$ cat src/rtl/hazard_scoreboard.sv
// hazard_scoreboard: per-register latency countdown at decode/issue; raises stall on RAW/WAW hazards.
// Optional macro HAZARD_SCOREBOARD_STATS_EN adds a saturating stall_cycles counter output.
module hazard_scoreboard #(
   parameter int NREGS     = 32,
   parameter int ADDR_W    = 5,
   parameter int LAT_W     = 3,
   parameter int FLUSH_MIN = 2
) (
   input  logic              clk,
   input  logic              reset_n,
   input  logic              issue_valid,
   input  logic [ADDR_W-1:0] issue_rs1,
   input  logic [ADDR_W-1:0] issue_rs2,
   input  logic [ADDR_W-1:0] issue_rd,
   input  logic              issue_wr,
   input  logic [LAT_W-1:0]  issue_lat,
   input  logic              freeze,
   input  logic              flush,
   output logic              stall,
   output logic              accept,
   output logic [NREGS-1:0]  busy
`ifdef HAZARD_SCOREBOARD_STATS_EN
   ,
   output logic [31:0]       stall_cycles
`endif
);

   logic [LAT_W-1:0] cnt_q [NREGS];
   logic [LAT_W-1:0] cnt_d [NREGS];
   logic             raw;
   logic             waw;

   always_comb begin
      raw = ((issue_rs1 != '0) && (cnt_q[issue_rs1] != '0)) ||
            ((issue_rs2 != '0) && (cnt_q[issue_rs2] != '0));
      // A younger write may not retire before an older write to the same register.
      waw = issue_wr && (issue_rd != '0) && (cnt_q[issue_rd] > issue_lat);
   end

   assign stall  = reset_n && issue_valid && (raw || waw);
   assign accept = reset_n && issue_valid && !stall && !freeze && !flush;

   always_comb begin
      for (int r = 0; r < NREGS; r++) begin
         cnt_d[r] = cnt_q[r];
         if (r == 0) begin
            cnt_d[r] = '0;
         end else if (!freeze) begin
            // Large counts on flush belong to squashed younger ops; small ones are older and still retire.
            if (flush && (int'(cnt_q[r]) >= FLUSH_MIN)) begin
               cnt_d[r] = '0;
            end else if (cnt_q[r] != '0) begin
               cnt_d[r] = cnt_q[r] - LAT_W'(1);
            end
            if (accept && issue_wr && (int'(issue_rd) == r)) begin
               cnt_d[r] = issue_lat;
            end
         end
      end
   end

   always_ff @(posedge clk or negedge reset_n) begin
      if (!reset_n) begin
         for (int r = 0; r < NREGS; r++) begin
            cnt_q[r] <= '0;
         end
      end else begin
         cnt_q <= cnt_d;
      end
   end

   always_comb begin
      busy = '0;
      for (int r = 1; r < NREGS; r++) begin
         busy[r] = (cnt_q[r] != '0);
      end
   end

`ifdef HAZARD_SCOREBOARD_STATS_EN
   logic [31:0] stall_cycles_q;
   logic [31:0] stall_cycles_d;

   always_comb begin
      stall_cycles_d = stall_cycles_q;
      if (stall && !freeze && (stall_cycles_q != 32'hFFFF_FFFF)) begin
         stall_cycles_d = stall_cycles_q + 32'd1;
      end
   end

   always_ff @(posedge clk or negedge reset_n) begin
      if (!reset_n) begin
         stall_cycles_q <= '0;
      end else begin
         stall_cycles_q <= stall_cycles_d;
      end
   end

   assign stall_cycles = stall_cycles_q;
`endif

endmodule

$ cat config.mk
export PLATFORM = asap7
export DESIGN_NAME = hazard_scoreboard
export DESIGN_NICKNAME = d
export VERILOG_FILES = /design/src/rtl/hazard_scoreboard.sv
export SDC_FILE = /design/constraint.sdc
export NUM_CORES = 1
export LEC_CHECK = 0
export ABC_AREA = 0
export ABC_CLOCK_PERIOD_IN_PS = 285
export CORE_UTILIZATION = 45
export CORNER = BC
export DETAILED_ROUTE_END_ITERATION = 12
export DONT_BUFFER_PORTS = 1
export GPL_ROUTABILITY_DRIVEN = 0
export SLEW_MARGIN = 20
export SYNTH_ARGS = -nofsm -noshare
export SYNTH_HDL_FRONTEND = slang
export SYNTH_SLANG_ARGS = --single-unit
$ cat constraint.sdc
# times in ps, capacitances in fF
create_clock -name clk -period 285 [get_ports clk]
set_input_delay 28.5 -clock clk [delete_from_list [all_inputs] [get_ports clk]]
set_output_delay 28.5 -clock clk [all_outputs]
set_load 2 [all_outputs]
==> results of run 1 <==
-- worst register-to-register path, stage by stage, from the launching register on --
cell and delay (ps):
DFFASRHQNx1_ASAP7_75t_R 59, AND3x1_ASAP7_75t_R 34, OA31x2_ASAP7_75t_R 25, AO31x2_ASAP7_75t_R 17
OR3x1_ASAP7_75t_R 15, AOI21x1_ASAP7_75t_R 9, AO221x2_ASAP7_75t_R 29, BUFx3_ASAP7_75t_R 15
BUFx6f_ASAP7_75t_R 15, OR5x1_ASAP7_75t_R 37, BUFx3_ASAP7_75t_R 21, NOR3x1_ASAP7_75t_R 15
AO221x1_ASAP7_75t_R 22
-- worst max-delay path by stage --
stage | start | endpoint | slack, ps | cells past startpoint
6_report | cnt_q[78]$_DFFE_PN0P_ | cnt_q[60]$_DFFE_PN0P_ | -41 | 12
4_1_cts | cnt_q[5]$_DFFE_PN0P_ | stall | -44 | 9
3_5_place_dp | cnt_q[5]$_DFFE_PN0P_ | cnt_q[38]$_DFFE_PN0P_ | -14 | 10
2_1_floorplan | cnt_q[14]$_DFFE_PN0P_ | cnt_q[13]$_DFFE_PN0P_ | -1 | 10
5_1_grt | cnt_q[5]$_DFFE_PN0P_ | stall | -44 | 8
3_3_place_gp | cnt_q[5]$_DFFE_PN0P_ | cnt_q[13]$_DFFE_PN0P_ | -14 | 10
-- power by group --
part | leakage, uW | switching, uW | internal [uW]
clock | 0.00121 | 177 | 118
combinational | 0.0855 | 720 | 823
sequential | 0.00960 | 96.6 | 469
-- cell usage in the layout, fill, tap and decap left out, drive strengths merged, types with 37 or more instances in the layout --
cell         n
BUF        223
INV        136
NAND2      114
DFFASRHQN   93
TIEHI       93
AND3        92
AND4        63
AO21        61
OA211       60
AO221       59
OR4         49
OA21        37
-- per-stage QoR --
step | cell area (sq um) | util (%)
floorplan | 137 | -
global placement | 149 | 51.3
detailed placement | 149 | 51.3
CTS | 155 | 53.1
global route | 155 | 53.4
finish | 155 | 53.4
-- layer usage --
metal  vias to the layer above  GRT usage, %
M7                           -             0
M6                           3             0
M3                        1171          30.1
M5                           3          4.29
M4                         128          3.63
M2                        6962          31.8
M1                        4422             -
-- timing repair --
action / in CTS / in global routing
pin swaps: 73 / 25
hold endpoints to repair: 176 / 5
gates cloned: 3 / 1
setup buffers: 15 / 3
endpoints found under the setup margin: 90 / 95
hold buffers: 11 / 2
-- area by class of cell --
class	count	share of cell area, %
inverter	133	3.76
multi-input combinational	778	54.6
clock buffer	13	0.882
tap	126	2.36
tie	94	2.65
clock inverter	3	0.150
timing repair buffer	210	13.0
sequential	93	22.7
-- kinds of logic (layout without fill, tap and decap cells) --
group	Yosys count	in the layout
AOI/OAI and AO/OA	296	296
buffers and inverters	229	359
DFF	93	93
and+or+nand+nor	457	457
other	2	94
xor gates and xnor gates	25	25
==> out/results.md, run 1 <==
| Step | Parameter | Value |
|---|---|---|
| critical path | R2r startpoint | cnt_q[78]$_DFFE_PN0P_ |
| sta | Post-route worst hold slack | 3.77 ps |
| clock network | CTS tree | done |
| route | Routed Antenna Nets | 0 |
| critical path | Crit path required time | 323 ps |
| sta | Final clock skew | 4.41 ps |
| placed design | Total placed cells including tap cells | 1402 |
| logic synthesis | Most frequent cells after synthesis | 132 x INVx1_ASAP7_75t_R, 114 x NAND2x1_ASAP7_75t_R, 93 x DFFASRHQNx1_ASAP7_75t_R, 92 x AND3x1_ASAP7_75t_R, 70 x BUFx2_ASAP7_75t_R |
| finish | Reg area | 35.3 sq um |
| grt | Grt total ovfl | 0 |
| route | M4 routed wirelength | 601 microns |
| pwr | Power density normalized to cell area | 15500 nW/um^2 |
| floorplanning | Core region area | 291 sq um |
| logic synthesis | Post-synthesis cell type count | 44 |
| logic synthesis | Area share of and/or/nand/nor cells after synthesis | 32.8% |
| clock network | Root buffer cell | BUFx4_ASAP7_75t_R |
| logic synthesis | Number of flip-flops and latches in the synthesized netlist | 93 |
| clock network | Clock transition at the registers of the reported paths | 22 ps |
| pwr | Overall power after layout | 2400 uW |
| logic synthesis | Yosys warnings | 1 |
| critical path | Setup crit start kind | flop |
| route | Final routed wire length divided by cell count | 3.06 microns |
| placed design | Worst setup slack after placement | -14.3 ps |
| critical path | Critical setup path kind | flop to flop |
| logic synthesis | Xor/xnor share of the synthesized area | 3.01% |
| floorplanning | Area of the die | 368 sq um |
| logic synthesis | Leading register cell type out of synthesis | DFFASRHQNx1_ASAP7_75t_R |
| clock network | # H-tree levels | 3 |
| worst hold path | Hold WC Path Type | input pin to flop |
| critical path | Cell seen most often among critical-path stages | BUFx3_ASAP7_75t_R |
| clock network | Clock buffer count from CTS | 9 |
| sta | Post-route clock period utilization | 114% |
| pwr | Leak Pwr | 0.0963 uW |
| floorplanning | Overall die width | 19.2 microns |
| critical path | R2R setup slack | -41 ps |
| route | Drt drc | 0 |
| finish | Largest Register | cnt_q |
| logic synthesis | Synthesized-area fraction occupied by adder cells | 0% |
| finish | Share of cells above drive strength 1 | 32.3% |
| floorplanning | Chip height | 19.2 microns |
| logic synthesis | Post-synthesis instance area | 133 sq um |
| route | Max Used Layer | M7 |
| route | Routed M2 length | 1450 microns |
| floorplanning | Number of top-level pins | 58 |
| sta | Number of setup violations in the final report | 95 |
| sta | Final critical-path required period | 326 ps |
| sta | Highest clock rate | 3070 MHz |
| grt | Overall global routing resource usage | 14.3% |
| finish | Area Overhead vs Synth | 16.8% |
| floorplanning | Initial cell density of the core | 45.7% |
| placed design | Port Buffers | 0 |
| grt | Maximum number of pins on one net before global-route repair | 97 |
| finish | Final instance count without filler cells | 1450 |
| route | Vias per cell | 8.75 |
| sta | Worst-Margin Slew | 244 ps |
| clock network | CTS sink cnt | 93 |
| worst hold path | Min-Delay Endpoint | cnt_q[43]$_DFFE_PN0P_ |
| sta | Final setup TNS | -2383 ps |
| pwr | Peak supply drop | 3.71 mV |
| grt | Via count of the first global-routing pass | 10800 |
| critical path | Worst-path cell with the longest stage delay | DFFASRHQNx1_ASAP7_75t_R |
| logic synthesis | Seq/Total Area, Yosys | 26.5% |
| critical path | Cell type group with the largest total delay on the critical path | compound AO/OA/AOI/OAI gates |
| finish | Top flop regs | cnt_q (93) |
| route | Total wire length after detailed routing | 4430 microns |
| sta | Final Hold Viols | 0 |
| route | Total number of vias | 12700 |
| logic synthesis | Compound-cell area share of the yosys netlist | 27.3% |
| logic synthesis | Leading cell types by total area after synthesis | DFFASRHQNx1_ASAP7_75t_R 27%, NAND2x1_ASAP7_75t_R 7.5%, AO221x1_ASAP7_75t_R 6.4%, AND3x1_ASAP7_75t_R 6.0%, OA211x2_ASAP7_75t_R 5.3% |
| critical path | Data arrival time at the worst-slack endpoint | 364 ps |
| critical path | CP cell instances | AND3x1, OA31x2, AO31x2, OR3x1, AOI21x1, AO221x2, BUFx3, BUFx6f, OR5x1, BUFx3, NOR3x1, AO221x1 |
| logic synthesis | Combinational family with the most area after synthesis | simple AND/OR/NAND/NOR gates |
| critical path | Element type at the critical path end | flop |
| clock network | Number of buffers on the longest clock path | 2 |
| logic synthesis | Post-synthesis area per instance | 0.121 sq um |
| logic synthesis | Top-count cell post-synth | INVx1_ASAP7_75t_R |
| sta | Max-Slew Margin vs Limit | 23.7% |
| placed design | Post-DP HPWL | 3080 microns |
| job | Max-capacitance violation count | 0 |
| critical path | R2r worst-path depth | 12 |
| logic synthesis | Gate Count Post-Synth | 1102 |
| finish | Fill cell count | 1619 |
| logic synthesis | Share of the synthesized area in the top cell type | 26.5% |
| critical path | Highest net fanout along the worst path | 5 |
| worst hold path | Number of instances on the worst hold path | 3 |
| critical path | Largest stage delay on the critical path | 59 ps |
| sta | Final setup margin | -41.0 ps |
| sta | Setup repair after global routing missed its margin | yes |
| status | Status | finished with violations |
| critical path | Reg-to-reg critical path endpoint | cnt_q[60]$_DFFE_PN0P_ |
| route | Routed wl M3 | 2190 microns |
| grt | Wire length of the first global-routing pass | 6380 microns |
| finish | N_diodes | 0 |
| logic synthesis | Share of flip-flops with an asynchronous set or reset | 100% |
| worst hold path | Hold Startpoint | flush |
| status | Violations in the final reports | setup timing |
| route | First-iteration detailed-routing DRC count | 415 |
| clock network | Clock insertion delay at the later pin of the skew report | 53 ps |
| floorplanning | FP Rows | 63 |
| finish | Nets | 1343 |
| sta | Number of max-slew violations in the final report | 0 |
| finish | Max FFs per register | 93 |
| critical path | Number of buffers and inverters on the critical path | 3 |
| finish | Multi-input gate area | 84.8 sq um |
| logic synthesis | Cell taking the most area after synthesis | DFFASRHQNx1_ASAP7_75t_R |
| route | First-pass iteration count of the detailed router | 4 |
No activity file was read; power rests on OpenSTA's default activity.
==> run 2: changes to the inputs <==
CELL_PAD_IN_SITES_DETAIL_PLACEMENT = 0   (was default)
CELL_PAD_IN_SITES_GLOBAL_PLACEMENT = 1   (was default)
HOLD_SLACK_MARGIN = 8.0   (was default)
PLACE_DENSITY_LB_ADDON = 0.1   (was default)
SKIP_CTS_REPAIR_TIMING = 1   (was default)
==> run 2 against run 1 <==
The run still ends with setup timing unresolved. Clock skew up 0.73 ps. Register-to-register slack improved by 4 ps. Core utilization is 1.2 points higher. Global-route usage is 0.23 points lower. Sequential share of layout area fell by 0.48 points. Die area unchanged. Clock power is 17% higher. Worst setup slack lost 8.5 ps. Critical path depth down 3. Maximum frequency down 2.5%.
==> out/results.md, run 2 (synthesized netlist as in run 1, its figures left out) <==
| Step | Parameter | Value |
|---|---|---|
| job | Max-capacitance violation count | 0 |
| clock network | Clock transition at the registers of the reported paths | 25 ps |
| pwr | Peak supply drop | 4.12 mV |
| route | First-pass iteration count of the detailed router | 4 |
| finish | Most frequent standard cell in the layout excluding fill and tap cells | BUFx3_ASAP7_75t_R |
| grt | Grt total ovfl | 0 |
| critical path | Crit path required time | 257 ps |
| status | Status | finished with violations |
| route | First-iteration detailed-routing DRC count | 535 |
| floorplanning | Number of top-level pins | 58 |
| route | Total wire length after detailed routing | 4550 microns |
| clock network | CTS tree | done |
| critical path | Element type at the critical path end | output pin |
| finish | Max FFs per register | 93 |
| sta | Number of setup violations in the final report | 95 |
| sta | Max-Slew Margin vs Limit | 36.8% |
| sta | Final clock skew | 5.15 ps |
| sta | Setup repair after global routing missed its margin | yes |
| critical path | Critical setup path kind | flop to output pin |
| floorplanning | Area of the die | 368 sq um |
| grt | Wire length of the first global-routing pass | 6280 microns |
| route | Routed Antenna Nets | 0 |
| grt | Via count of the first global-routing pass | 10400 |
| sta | Final critical-path required period | 334 ps |
| finish | Share of cells above drive strength 1 | 33.5% |
| placed design | Port Buffers | 0 |
| finish | Largest Register | cnt_q |
| grt | Maximum number of pins on one net before global-route repair | 102 |
| clock network | Clock insertion delay at the later pin of the skew report | 54 ps |
| pwr | Power density normalized to cell area | 15600 nW/um^2 |
| finish | N_diodes | 0 |
| worst hold path | Hold WC Path Type | input pin to flop |
| placed design | Post-DP HPWL | 3150 microns |
| route | Routed M2 length | 1570 microns |
| critical path | Highest net fanout along the worst path | 5 |
| floorplanning | Overall die width | 19.2 microns |
| clock network | Number of buffers on the longest clock path | 2 |
| route | Vias per cell | 8.73 |
| finish | Top flop regs | cnt_q (93) |
| floorplanning | FP Rows | 63 |
| sta | Worst-Margin Slew | 202 ps |
| sta | Final setup margin | -49.5 ps |
| finish | Fill cell count | 1662 |
| route | Drt drc | 0 |
| pwr | Overall power after layout | 2470 uW |
| critical path | Data arrival time at the worst-slack endpoint | 306 ps |
| finish | Commonest cells after routing, fill and taps aside | 181 x BUFx3_ASAP7_75t_R, 128 x INVx1_ASAP7_75t_R, 114 x NAND2x1_ASAP7_75t_R, 93 x DFFASRHQNx1_ASAP7_75t_R, 93 x TIEHIx1_ASAP7_75t_R |
| finish | Nets | 1361 |
| clock network | # H-tree levels | 3 |
| route | Total number of vias | 12800 |
| sta | Post-route clock period utilization | 117% |
| grt | Overall global routing resource usage | 14.1% |
| route | Final routed wire length divided by cell count | 3.10 microns |
| status | Violations in the final reports | setup timing |
| finish | Area Overhead vs Synth | 19.3% |
| route | M4 routed wirelength | 540 microns |
| clock network | Root buffer cell | BUFx4_ASAP7_75t_R |
| sta | Highest clock rate | 2990 MHz |
| critical path | Setup crit start kind | flop |
| sta | Final Hold Viols | 0 |
| floorplanning | Chip height | 19.2 microns |
| finish | Share of the core filled with cells in the final layout | 54.5% |
| clock network | CTS sink cnt | 93 |
| floorplanning | Core region area | 291 sq um |
| pwr | Leak Pwr | 0.0994 uW |
| floorplanning | Initial cell density of the core | 45.7% |
| clock network | Clock buffer count from CTS | 9 |
| sta | Number of max-slew violations in the final report | 0 |
| route | Routed wl M3 | 2330 microns |
## run 2: cell types whose count changed in the layout (fill, tap and decap cells not counted), sizes merged
cell / delta
BUF: +17
INV: +1
## run 2: report_power, final
part	total [uW]	internal, uW	switching, uW
Combinational	1560	833	729
Sequential	564	469	95.1
Clock	344	155	189
## run 2: path summary, 6_finish.rpt
path	to	depth (start not counted)	slack, ps	startpoint
worst max-delay path	stall	9	-49	cnt_q[16]$_DFFE_PN0P_
worst min-delay path	cnt_q[82]$_DFFE_PN0P_	4	11	flush
worst max register to register	cnt_q[39]$_DFFE_PN0P_	12	-37	cnt_q[1]$_DFFE_PN0P_
worst min register to register	cnt_q[14]$_DFFE_PN0P_	2	55	cnt_q[14]$_DFFE_PN0P_
max in group asynchronous	cnt_q[26]$_DFFE_PN0P_	5	192	reset_n
min in group asynchronous	cnt_q[1]$_DFFE_PN0P_	4	16	reset_n
## run 2: layout make-up
type / count / area (sq um) / area share [%]
clock inverter: 4 / 0.321 / 0.202
clock buffer: 12 / 1.62 / 1.02
multi-input combinational: 778 / 86.0 / 54.2
sequential: 93 / 35.3 / 22.2
tie: 94 / 4.11 / 2.59
inverter: 133 / 5.89 / 3.71
timing repair buffer: 228 / 21.9 / 13.8
tap: 126 / 3.67 / 2.31
## run 2: per-stage QoR
stage                     setup TNS (ps)  worst slack [ps]  area (sq um)  hold WS [ps]  instances
after floorplan                    -1.35             -1.20           137          11.6       1194
after global placement             -1159             -19.0           150          19.5       1410
after detailed placement           -1184             -20.8           150          19.7       1410
after CTS                          -1139             -59.4           152         -40.5       1426
after global routing               -2809             -58.1           159          8.01       1468
final                              -2721             -49.5           159          11.4       1468
## run 2: routing by layer
| layer | vias up | share of wire, % | track usage (%) |
|---|---|---|---|
| M1 | 4458 | - | - |
| M3 | 1056 | 51 | 30.3 |
| M4 | 101 | 12 | 3.11 |
| M7 | - | 0.13 | 0.154 |
| M5 | 4 | 2.4 | 2.98 |
| M6 | 2 | 0.022 | 0 |
| M2 | 7200 | 34 | 31.9 |
## run 2: worst max-delay path, stage by stage (launching register included)
cell and delay, ps:
DFFASRHQNx1_ASAP7_75t_R 56, AND3x1_ASAP7_75t_R 30, AND3x1_ASAP7_75t_R 22, AOI21x1_ASAP7_75t_R 9
AND4x1_ASAP7_75t_R 14, OR4x1_ASAP7_75t_R 28, AO221x2_ASAP7_75t_R 31, OR3x1_ASAP7_75t_R 26
BUFx6f_ASAP7_75t_R 15, AND3x4_ASAP7_75t_R 19
==> run 3: changes to the inputs <==
ABC_CLOCK_PERIOD_IN_PS = 390   (was 285)
CORE_UTILIZATION = 50   (was 45)
clock period = 390 ps   (was 285 ps; I/O delays follow)
==> run 3 against run 2 <==
The run now ends clean. Global-route usage increased by 0.24 points. Cell count decreased by 14%. Die area decreased by 9.0%. Critical path depth decreased by 1. Sequential share of layout area increased by 3.5 points. Register-to-register slack improved by 85 ps. Routed wire length decreased by 6.1%. Sequential power decreased by 16%. Combinational power decreased by 46%. Clock power decreased by 30%. Worst hold slack got worse by 2.2 ps. Design area decreased by 14%.
==> out/results.md, run 3 (synthesized netlist as in run 1, its figures left out) <==
| Step | Parameter | Value |
|---|---|---|
| status | Status | finished, final reports clean |
| floorplanning | FP Rows | 60 |
| critical path | Reg-to-reg critical path endpoint | cnt_q[32]$_DFFE_PN0P_ |
| critical path | Critical setup path kind | flop to output pin |
| finish | Nets | 1162 |
| finish | Largest Register | cnt_q |
| finish | N_diodes | 0 |
| sta | Number of setup violations in the final report | 0 |
| critical path | R2R setup slack | 48 ps |
| clock network | Clock insertion delay at the later pin of the skew report | 53 ps |
| route | Routed M2 length | 1460 microns |
| route | First-iteration detailed-routing DRC count | 429 |
| finish | Share of cells above drive strength 1 | 20.5% |
| clock network | Clock buffer count from CTS | 9 |
| critical path | Data arrival time at the worst-slack endpoint | 343 ps |
| grt | Grt total ovfl | 0 |
| sta | Final setup TNS | 0 ps |
| route | Routed wl M3 | 2170 microns |
| sta | Final critical-path required period | 382 ps |
| route | Total wire length after detailed routing | 4270 microns |
| sta | Max-Slew Margin vs Limit | 55.2% |
| grt | Overall global routing resource usage | 14.4% |
| pwr | Overall power after layout | 1550 uW |
| sta | Final clock skew | 4.98 ps |
| route | M4 routed wirelength | 517 microns |
| worst hold path | Number of instances on the worst hold path | 2 |
| route | Vias per cell | 9.36 |
| clock network | Number of buffers on the longest clock path | 2 |
| route | Routed Antenna Nets | 0 |
| job | Max-capacitance violation count | 0 |
| finish | Total non-filler cell area in the finished layout | 137 sq um |
| floorplanning | Number of top-level pins | 58 |
| placed design | Post-DP Area | 134 sq um |
| finish | Max FFs per register | 93 |
| clock network | CTS sink cnt | 93 |
| sta | Post-route clock period utilization | 97.9% |
| critical path | Setup crit start kind | flop |
| pwr | Leak Pwr | 0.0732 uW |
| grt | Maximum number of pins on one net before global-route repair | 102 |
| critical path | R2r startpoint | cnt_q[33]$_DFFE_PN0P_ |
| grt | Wire length of the first global-routing pass | 5950 microns |
| route | Drt drc | 0 |
| finish | Area Overhead vs Synth | 3.20% |
| critical path | Number of buffers and inverters on the critical path | 0 |
| worst hold path | Min-Delay Endpoint | cnt_q[41]$_DFFE_PN0P_ |
| finish | Commonest cells after routing, fill and taps aside | 132 x INVx1_ASAP7_75t_R, 114 x NAND2x1_ASAP7_75t_R, 93 x DFFASRHQNx1_ASAP7_75t_R, 93 x TIEHIx1_ASAP7_75t_R, 92 x AND3x1_ASAP7_75t_R |
| route | First-pass iteration count of the detailed router | 4 |
| sta | Highest clock rate | 2620 MHz |
| floorplanning | Core region area | 263 sq um |
| finish | Final instance count without filler cells | 1263 |
| placed design | Worst setup slack after placement | 54.3 ps |
| critical path | Highest net fanout along the worst path | 15 |
| floorplanning | Chip height | 18.3 microns |
| clock network | CTS tree | done |
| finish | Most frequent standard cell in the layout excluding fill and tap cells | INVx1_ASAP7_75t_R |
| floorplanning | Overall die width | 18.3 microns |
| pwr | Peak supply drop | 5.14 mV |
| critical path | Cell seen most often among critical-path stages | AND3x1_ASAP7_75t_R |
| floorplanning | Initial cell density of the core | 50.5% |
| critical path | Cell type group with the largest total delay on the critical path | simple AND/OR/NAND/NOR gates |
| critical path | R2r worst-path depth | 10 |
| critical path | Element type at the critical path end | output pin |
| clock network | Root buffer cell | BUFx4_ASAP7_75t_R |
| clock network | Clock transition at the registers of the reported paths | 25 ps |
| sta | Final Hold Viols | 0 |
| sta | Number of max-slew violations in the final report | 0 |
| sta | Setup repair after global routing missed its margin | no |
| critical path | CP cell instances | AND3x1, AOI211x1, OR4x1, AND4x1, OR3x1, AO221x2, OR3x2, AND3x1 |
| placed design | Port Buffers | 0 |
| sta | Worst-Margin Slew | 143 ps |
| critical path | Worst-path cell with the longest stage delay | DFFASRHQNx1_ASAP7_75t_R |
| worst hold path | Hold WC Path Type | input pin to flop |
| clock network | # H-tree levels | 3 |
| pwr | Power density normalized to cell area | 11300 nW/um^2 |
| critical path | Beginning of the critical path | cnt_q[34]$_DFFE_PN0P_ |
| floorplanning | Area of the die | 335 sq um |
| route | Total number of vias | 11800 |
| critical path | Crit path required time | 351 ps |
| placed design | Total placed cells including tap cells | 1236 |
| placed design | Post-DP HPWL | 2950 microns |
| worst hold path | Hold Startpoint | issue_lat[2] |
| sta | Final setup margin | 8.22 ps |
| finish | Top flop regs | cnt_q (93) |
| grt | Via count of the first global-routing pass | 9898 |
| critical path | Largest stage delay on the critical path | 54 ps |
| route | Final routed wire length divided by cell count | 3.38 microns |
-- run 3: cell types whose count changed in the layout (fill, tap and decap cells not counted), sizes merged --
cell / change
BUF: -200
CKINVDC: +1
-- run 3: cell type report --
cell class / count / area [sq um]
multi-input cells: 778 / 83.9
clock buffers: 11 / 1.33
tie cells: 94 / 4.11
clock inverters: 5 / 0.700
fillers: 1528 / 126
well taps: 120 / 3.50
flip-flops and latches: 93 / 35.3
inverters: 133 / 5.83
repair buffers: 29 / 2.65
-- run 3: routing by layer --
metal | share of wire (%) | track usage, % | vias up
M1 | - | - | 4061
M2 | 34 | 32.1 | 6700
M3 | 51 | 30.7 | 968
M4 | 12 | 3.82 | 94
M5 | 2.9 | 3.12 | 2
M6 | 0 | 0 | 0
M7 | 0 | 0 | -
-- run 3: through the flow --
stage	utilization (%)	hold WS, ps
2_1_floorplan	-	22.1
3_3_place_gp	51.0	30.0
3_5_place_dp	51.0	30.0
4_1_cts	51.8	-33.8
5_1_grt	52.1	8.03
6_report	52.1	9.13
-- run 3: worst max-delay path by stage --
stage | cells past startpoint | slack [ps] | to
CTS | 8 | 7 | stall
global placement | 11 | 57 | cnt_q[32]$_DFFE_PN0P_
global route | 8 | 4 | stall
detailed placement | 10 | 54 | cnt_q[32]$_DFFE_PN0P_
floorplan | 12 | 91 | cnt_q[32]$_DFFE_PN0P_
finish | 8 | 8 | stall
-- run 3: worst register-to-register path, stage by stage, from the launching register on --
cell,delay (ps)
DFFASRHQNx1_ASAP7_75t_R,53
AND3x1_ASAP7_75t_R,35
AOI211x1_ASAP7_75t_R,21
OR4x1_ASAP7_75t_R,30
AND4x1_ASAP7_75t_R,14
OR3x1_ASAP7_75t_R,23
AO221x2_ASAP7_75t_R,40
BUFx3_ASAP7_75t_R,32
OR4x1_ASAP7_75t_R,43
AND5x1_ASAP7_75t_R,25
AO221x1_ASAP7_75t_R,21
-- run 3: where the power goes --
part	leakage [uW]	internal [uW]	switching (uW)	total, uW
clock network	0.00144	94.6	145	240
logic	0.0621	420	423	843
registers	0.00960	343	129	471
total	0.0732	857	697	1550
